**config.mk**
```make
export PLATFORM = ihp-sg13g2
export DESIGN_NAME = hsv_core_issue_regread
export DESIGN_NICKNAME = d
export VERILOG_FILES = /design/src/rtl/hsv_core_pkg.sv /design/src/rtl/hsv_core_issue_scoreboard.sv /design/src/rtl/hsv_core_issue_regread.sv
export SDC_FILE = /design/constraint.sdc
export NUM_CORES = 2
export LEC_CHECK = 0
export BUFFER_PORTS_ARGS = -buffer_cell sg13g2_buf_1
export CORE_MARGIN = 20
export CORE_UTILIZATION = 50
export DETAILED_ROUTE_END_ITERATION = 10
export GPL_ROUTABILITY_DRIVEN = 0
export PLACE_DENSITY_LB_ADDON = 0.2
export SLEW_MARGIN = 5
export SYNTH_ARGS = -nofsm -noshare
export SYNTH_HDL_FRONTEND = slang
export SYNTH_SLANG_ARGS = --single-unit
export TNS_END_PERCENT = 30
```
**constraint.sdc**
```tcl
create_clock -name clk_core -period 2.08 [get_ports clk_core]
set_input_delay 0 -clock clk_core [delete_from_list [all_inputs] [get_ports clk_core]]
set_output_delay 0 -clock clk_core [all_outputs]
set_load 0.05 [all_outputs]
```
**src/rtl/hsv_core_pkg.sv**
```systemverilog
// hsv_core_pkg: shared core types, register-file constants and mask helper
package hsv_core_pkg;

    localparam int XLEN = 32;
    localparam int NUM_REGS = 32;

    typedef logic [XLEN-1:0] word;
    typedef logic [NUM_REGS-1:0] reg_mask;
    typedef logic [4:0] reg_addr;

    localparam reg_addr REG_ZERO = 5'd0;

    typedef struct packed {
        word pc;
        word imm;
        logic [7:0] op;
    } issue_data_t;

    // One-hot of a register index; x0 never appears in a mask
    function automatic reg_mask reg_onehot(input reg_addr a, input logic en);
        reg_onehot = (en && a != REG_ZERO) ? reg_mask'(1) << a : '0;
    endfunction

endpackage

```
**src/rtl/hsv_core_issue_scoreboard.sv**
```systemverilog
// hsv_core_issue_scoreboard: busy bits for pending destination writes and RAW/WAW conflict detection
module hsv_core_issue_scoreboard
    import hsv_core_pkg::*;
(
    input  logic    clk_core,
    input  logic    rst_core,
    input  reg_addr rs1_addr,
    input  logic    rs1_used,
    input  reg_addr rs2_addr,
    input  logic    rs2_used,
    input  reg_addr rd_addr,
    input  logic    rd_write,
    input  logic    commit_valid,
    input  reg_addr commit_addr,
    input  logic    accept,
    input  reg_mask flush_mask,
    output logic    conflict
);

    reg_mask busy;
    reg_mask set_mask;
    reg_mask clr_mask;
    logic    rs1_hit;
    logic    rs2_hit;
    logic    rd_hit;

    // A same-cycle commit to a source or destination releases it before the check
    assign rs1_hit = rs1_used & busy[rs1_addr] & ~(commit_valid && commit_addr == rs1_addr);
    assign rs2_hit = rs2_used & busy[rs2_addr] & ~(commit_valid && commit_addr == rs2_addr);
    assign rd_hit  = rd_write & busy[rd_addr] & ~(commit_valid && commit_addr == rd_addr);
    assign conflict = rs1_hit | rs2_hit | rd_hit;

    // Bits set by the accepted instruction and cleared by commit or by flushing the held writer
    always_comb begin
        set_mask = accept ? reg_onehot(rd_addr, rd_write) : '0;
        clr_mask = reg_onehot(commit_addr, commit_valid) | flush_mask;
    end

    // Set wins over a same-cycle clear; bit 0 stays zero
    always_ff @(posedge clk_core) begin
        if (rst_core) busy <= '0;
        else busy <= ((busy & ~clr_mask) | set_mask) & ~reg_mask'(1);
    end

endmodule

```
**src/rtl/hsv_core_issue_regread.sv**
```systemverilog
// hsv_core_issue_regread: register read, hazard hold and output register feeding issue muxing
module hsv_core_issue_regread
    import hsv_core_pkg::*;
(
    input  logic        clk_core,
    input  logic        rst_core,
    input  logic        valid_i,
    output logic        ready_o,
    input  issue_data_t issue_data_i,
    input  reg_addr     rs1_addr,
    input  reg_addr     rs2_addr,
    input  logic        rs1_used,
    input  logic        rs2_used,
    input  reg_addr     rd_addr,
    input  logic        rd_write,
    input  logic        stall,
    input  logic        flush_req,
    input  logic        commit_valid,
    input  reg_addr     commit_addr,
    input  word         commit_data,
    output logic        valid_o,
    output issue_data_t issue_data_o,
    output word         rs1_data,
    output word         rs2_data,
    output reg_mask     mask,
    output reg_mask     rd_mask,
    output logic        hazard
);

    word     rf [NUM_REGS];
    logic    conflict;
    logic    accept;
    reg_mask flush_mask;

    function automatic word read_op(input reg_addr a);
        read_op = (a == REG_ZERO) ? '0 :
                  (commit_valid && commit_addr == a) ? commit_data : rf[a];
    endfunction

    assign ready_o    = (~valid_o | ~stall) & ~flush_req;
    assign hazard     = valid_i & conflict;
    assign accept     = valid_i & ready_o & ~conflict;
    assign flush_mask = (flush_req & valid_o) ? rd_mask : '0;

    hsv_core_issue_scoreboard u_scoreboard (
        .clk_core     (clk_core),
        .rst_core     (rst_core),
        .rs1_addr     (rs1_addr),
        .rs1_used     (rs1_used),
        .rs2_addr     (rs2_addr),
        .rs2_used     (rs2_used),
        .rd_addr      (rd_addr),
        .rd_write     (rd_write),
        .commit_valid (commit_valid),
        .commit_addr  (commit_addr),
        .accept       (accept),
        .flush_mask   (flush_mask),
        .conflict     (conflict)
    );

    // Writeback into the register file; x0 is never stored and contents survive reset
    always_ff @(posedge clk_core) begin
        if (commit_valid && commit_addr != REG_ZERO) rf[commit_addr] <= commit_data;
    end

    // Output register: flush drops, accept loads, stall holds, otherwise the slot drains
    always_ff @(posedge clk_core) begin
        if (rst_core) begin
            valid_o      <= 1'b0;
            issue_data_o <= '0;
            rs1_data     <= '0;
            rs2_data     <= '0;
            mask         <= '0;
            rd_mask      <= '0;
        end else if (flush_req) begin
            valid_o <= 1'b0;
        end else if (accept) begin
            valid_o      <= 1'b1;
            issue_data_o <= issue_data_i;
            rs1_data     <= rs1_used ? read_op(rs1_addr) : '0;
            rs2_data     <= rs2_used ? read_op(rs2_addr) : '0;
            mask         <= reg_onehot(rs1_addr, rs1_used) | reg_onehot(rs2_addr, rs2_used);
            rd_mask      <= reg_onehot(rd_addr, rd_write);
        end else if (!stall) begin
            valid_o <= 1'b0;
        end
    end

endmodule

```
---- Word level (Yosys, flattened, before mapping) ----
Memories as Yosys holds them, arrays and structs flattened.
Index checks and enable logic that the tools add are counted.
word-level totals
  bits in registers ....................... 233
  RAM bits ................................ 1024
  input port bits ......................... 133
  output and inout port bits .............. 203
  word-level logic and storage cells ...... 85
  memories ................................ 1
operators by class
  $lt $le $gt $ge ......................... 3
  eq/ne operators ......................... 4
  shifts and indexed selects .............. 4
  multiplexer cells ....................... 22
  bitwise operators ....................... 26
  reductions and logical operators ........ 15
memory list
  memory  depth  width  read ports  clocked after Yosys merged registers in  write ports  RTL line                      source
  rf      32     32     2           0                                        1            hsv_core_issue_regread.sv:30  word rf [NUM_REGS];
operators with widths
  kind                    number
  $mux W32                12
  $shl A1 B5 Y32 const A  4
  $or A32 B32 Y32         3
  $and A32 B32 Y32        1
  $not A32 Y32            1
  $reduce_bool A5 Y1      4
  $lt A5 B6 Y1 const B    3
  $bmux W1 S5             3
  $eq A5 B5 Y1            3
  $and A1 B1 Y1           11
  $logic_not A5 Y1        2
  $logic_and A1 B1 Y1     7
  $mux W1                 7
  $not A1 Y1              7
  $or A1 B1 Y1            3
  $ne A2 B1 Y1 const B    1
  $reduce_and A2 Y1       1
  $reduce_or A2 Y1        1

---- Logic depth before layout (Yosys ltp) ----
  depth after elaboration ................. 10
  depth in mapped cells ................... 13
  gate-level depth less buffers ........... 7

---- Cells and area by module ----
From an unflattened synthesis, not the netlist that was laid out.
second synthesis, totals
  cell total of the unflattened synthesis .. 4963
  area, all modules ....................... 121395.6 µm²
modules (own cells, without submodules)
  module                     times used  cells an instance  area each (µm²)  sequential area each (µm²)
  hsv_core_issue_regread     1           4633               116453.4         58345.7
  hsv_core_issue_scoreboard  1           330                4942.3           1518.7

---- Worst setup path before layout ----
Ideal clock, no wire load.
  kind .................................... reg2reg
  from .................................... register valid_o
  to ...................................... register mask[10]
  setup time .............................. 130 ps
  data arrival time ....................... 1437 ps
  data required time ...................... 1950 ps
  setup slack ............................. 513 ps
  stages on the path, launching flop included .. 8
  buffers on the path ..................... 3
  period minus slack after synthesis ...... 1567 ps
  path through ............................ dfrbpq_1 a21oi_1 and2_1 buf_2 buf_1 buf_1 a21oi_1 nor3_1
on the way
  longest elaborated chain between the ends .. 6
RTL lines
  what                                RTL line                      source
  start: declaration                  hsv_core_issue_regread.sv:21  output logic valid_o,
  start signal: assignment            hsv_core_issue_regread.sv:69  valid_o <= 1'b0;
  start signal: assignment            hsv_core_issue_regread.sv:76  valid_o <= 1'b0;
  start signal: assignment            hsv_core_issue_regread.sv:78  valid_o <= 1'b1;
  $not A1 Y1                          hsv_core_issue_regread.sv:40  assign ready_o = (~valid_o | ~stall) & ~flush_req;
  $or A1 B1 Y1                        hsv_core_issue_regread.sv:40
  $and A1 B1 Y1                       hsv_core_issue_regread.sv:40
  net ready_o                         hsv_core_issue_regread.sv:8   output logic ready_o,
  $and A1 B1 Y1 (2 in series)         hsv_core_issue_regread.sv:42  assign accept = valid_i & ready_o & ~conflict;
  $reduce_and A2 Y1 (no source line)  -
  end signal: assignment              hsv_core_issue_regread.sv:82  mask <= reg_onehot(rs1_addr, rs1_used) | reg_onehot(rs2_addr, rs2_used);
  end: declaration                    hsv_core_issue_regread.sv:25  output reg_mask mask,
The timed path passes the listed nets, and every way through them passes these cells.
A chain may end at the register's enable or synchronous reset.

---- Worst setup path after layout ----
  from .................................... register u_scoreboard.busy[9]
  to ...................................... register valid_o
on the way
  longest elaborated chain between the ends .. 9
  elaborated cells between the ends (all ways) .. 18
  those cells by class .................... eq/ne: 1; mux: 7; bitwise: 10
RTL lines
  what                                                      RTL line                                                          source
  start: declaration                                        hsv_core_issue_scoreboard.sv:20                                   reg_mask busy;
  start signal: assignment                                  hsv_core_issue_scoreboard.sv:42                                   else busy <= ((busy & ~clr_mask) | set_mask) & ~reg_mask'(1);
  $bmux W1 S5, on equally long branches                     hsv_core_issue_scoreboard.sv:28, hsv_core_issue_scoreboard.sv:29
  $mux W1, on equally long branches                         hsv_core_issue_scoreboard.sv:28, hsv_core_issue_scoreboard.sv:29
  $and A1 B1 Y1, on equally long branches (2 in series)     hsv_core_issue_scoreboard.sv:28, hsv_core_issue_scoreboard.sv:29
  $or A1 B1 Y1                                              hsv_core_issue_scoreboard.sv:31                                   assign conflict = rs1_hit | rs2_hit | rd_hit;
  $or A1 B1 Y1 (*)                                          hsv_core_issue_scoreboard.sv:31
  $not A1 Y1 (*)                                            hsv_core_issue_regread.sv:42
  $and A1 B1 Y1 (*)                                         hsv_core_issue_regread.sv:42
  $ne A2 B1 Y1 (no source line) or $mux W1 (tied branches)  -
Every way passes the cells marked *; elsewhere a longest branch is shown, timed or not. The select of a mux whose other input is x is not followed.

==> run_results.csv <==
group,metric,value,unit
final_layout,fin_util,0.610,
clock_network,cts.sinks,1222,
sta,worst_slack,0.115,ns
global_routing,grt.total_usage,0.133,
global_routing,grt_max_degree,17,
logic_synthesis,synth-seq-cells,1222,
die,die_area,282000,um2
logic_synthesis,ys_seq_area_frac,0.497,
power_and_ir_drop,seq_power_share,0.559,
sta,final_hold_viol_count,0,
die,initial_core_util,0.504,
routing,wire_per_inst,42.2,um
global_routing,antenna_found_initial,1,
power_and_ir_drop,power_frac_clock,0.319,
power_and_ir_drop,p_int,56.5,mW
clock_network,cts_tree,"done",
sta,setup_viol,0,
clock_network,clk_latency,0.44,ns
final_layout,fin_cells,7088,
power_and_ir_drop,leakage,6910,nW
final_layout,final_layout_size_suffix_gt1_frac,0.0801,
routing,routed_via_density,6.58,
min_path,hold_path.class,"input port to flop",
final_layout,fin_nets,7209,
power_and_ir_drop,switching_share,0.186,
routing,totalWireLength,299000,um
routing,antenna_left,0,
power_and_ir_drop,switching_power,12.9,mW
global_routing,grt_pass1_vias,48200,
clock_network,cts-root-buf,"buf_16",
sta,drv_slew,0,
logic_synthesis,synth-main-ff-cell,"dfrbpq_1",
sta,tightest_slew,0.528,ns
logic_synthesis,synth_warnings,2,
die,die_h,531,um
final_layout,final_common_cell,"tiehi",
clock_network,ctsHtreeMaxLevel,5,
routing,vias,46700,
worst_setup_path,critical_path_class,"flop to flop",
sta,rsz0062_at_grt,"true",
final_layout,finish.instance_area,146000,um2
sta,whs,0.150,ns
power_and_ir_drop,p_comb_frac,0.121,
place,dpl_worst_slack,-0.0180,ns
sta,fin_crit_sh,0.945,
die,core-area,239000,um2
logic_synthesis,synth.distinct_cells,35,
clock_network,path_clk_slew,0.03,ns
logic_synthesis,avgSynthCellArea,24.6,um2
power_and_ir_drop,total_power,69.3,mW
power_and_ir_drop,powerDensity,475,nW/um2
run_status,outcome,"finished with violations",
global_routing,grt.overflow.total,0,
worst_setup_path,critPathArrivalTime,2.28,ns
final_layout,final_cell_mix,"tiehi (1222), dfrbpq_1 (1218), mux2_1 (1165)",
run_status,failed_checks,"fanout limit",
sta,fin_setup_tns,0,ns
sta,slew_headroom,0.789,
sta,fanout_violations,2,
clock_network,numCtsBuffers,202,
power_and_ir_drop,ir_drop,0.0111,V
place,placed_area,135000,um2
sta,fin_crit,1.96,ns
worst_setup_path,path_max_fanout,8,
logic_synthesis,syn-instance-count,4901,
routing,drc,0,
place,dp_hpwl,226000,um
routing,wl_metal2,145000,um
die,die_w,531,um
routing,wl_metal3,145000,um
global_routing,grt_pass1_wl,423000,um
final_layout,syn_to_final_growth,21.1,%
clock_network,clk_path_buf_depth,4,
die,pin_count,336,
sta,clock_skew,0.0134,ns
logic_synthesis,synth.cell_area,121000,um2
worst_setup_path,cp_data_required_time,2.40,ns
routing,wl_metal4,9240,um
place,place_inst,6752,
die,rows,129,
worst_setup_path,startpoint_type,"flop",
worst_setup_path,crit_path_end_kind,"flop",
sta,fmax,509,MHz
die,tapCellCount,0,
routing,firstDrtPassIters,5,
routing,drt_iter0_drc,2757,
place,io_buffers,333,
flow_run,cap_violations,0,
==> worst max-delay path, cell delays in order, from the launching register on <==
cell           delay (ns)
dfrbpq_1             0.22
mux4_1               0.22
nand2_1              0.05
nand3_1              0.11
a21o_1               0.14
a221oi_1             0.18
buf_1                0.12
nand2_2              0.09
buf_8                0.12
buf_1                0.12
a21oi_1              0.10
dlygate4sd3_1        0.38
==> cell usage after synthesis (all sizes together), types with 32 or more instances <==
library cell | n | area share
nand2b | 96 | 0.0072
nor3 | 87 | 0.0065
and3 | 32 | 0.0034
a21oi | 130 | 0.0098
nand3 | 58 | 0.0044
a221oi | 62 | 0.0075
o21ai | 127 | 0.0096
dfrbpq | 1222 | 0.50
mux2 | 1165 | 0.18
buf | 602 | 0.051
a22oi | 133 | 0.012
nor2b | 300 | 0.023
mux4 | 539 | 0.17
nor2 | 99 | 0.0060
nand2 | 142 | 0.0086
==> power by group through the flow <==
stage | sequential (mW) | clock [mW] | combinational (mW)
2_1_floorplan | 38.4 | 0 | 6.30
3_3_place_gp | 38.8 | 0 | 8.02
3_5_place_dp | 39.0 | 0 | 8.11
4_1_cts | 38.7 | 22.1 | 8.32
5_1_grt | 39.1 | 23.0 | 8.97
6_report | 38.8 | 22.1 | 8.42
==> sequential cells by signal, summed over array words and instances (netlist names) <==
signal             cells
issue_data_o          72
mask                  31
rd_mask               31
rf                   992
rs1_data              32
rs2_data              32
u_scoreboard.busy     31
valid_o                1
==> cell type report <==
cell class / instances / area [um2]
flip-flops and latches: 1222 / 59900
repair buffers: 1351 / 13200
fillers: 11300 / 93200
tie cells: 1224 / 8880
diodes: 6 / 32.7
multi-input cells: 3052 / 54400
inverters: 23 / 125
clock inverters: 1 / 7.26
clock buffers: 209 / 9480
==> routing by layer <==
metal | share of wire | GRT usage | vias to the layer above
Metal1 | - | - | 23000
Metal2 | 0.49 | 0.302 | 22400
Metal3 | 0.48 | 0.234 | 1233
Metal4 | 0.031 | 0.00282 | 30
Metal5 | 0.00067 | 0 | -
==> final timing paths <==
kind | startpoint | to | slack [ns] | depth (start not counted)
worst max-delay path | u_scoreboard.busy[9] | valid_o | 0.12 | 11
worst min-delay path | rd_addr[0] | u_scoreboard.busy[31] | 0.15 | 4
worst max register to register | u_scoreboard.busy[9] | valid_o | 0.12 | 11
worst min register to register | mask[20] | mask[20] | 0.29 | 2
==> what timing repair did <==
| item | in CTS | in global routing |
|---|---|---|
| hold endpoints to repair | 512 | 0 |
| hold buffers | 115 | 0 |
| setup endpoints to repair | 1 | 2 |
| pin swaps | 1 | 3 |
| setup buffers | 2 | 3 |
| resized for setup | 0 | 6 |
==> kinds of logic after synthesis <==
family          count (synthesis)  share of synthesized area
compound gates                455                     0.0391
xor+xnor                       15                    0.00181
buf+inv                       625                     0.0516
flops                        1222                      0.497
mux                          1704                      0.346
other cells                     2                   0.000120
simple gates                  878                     0.0649
(Power assumes the default switching activity.)
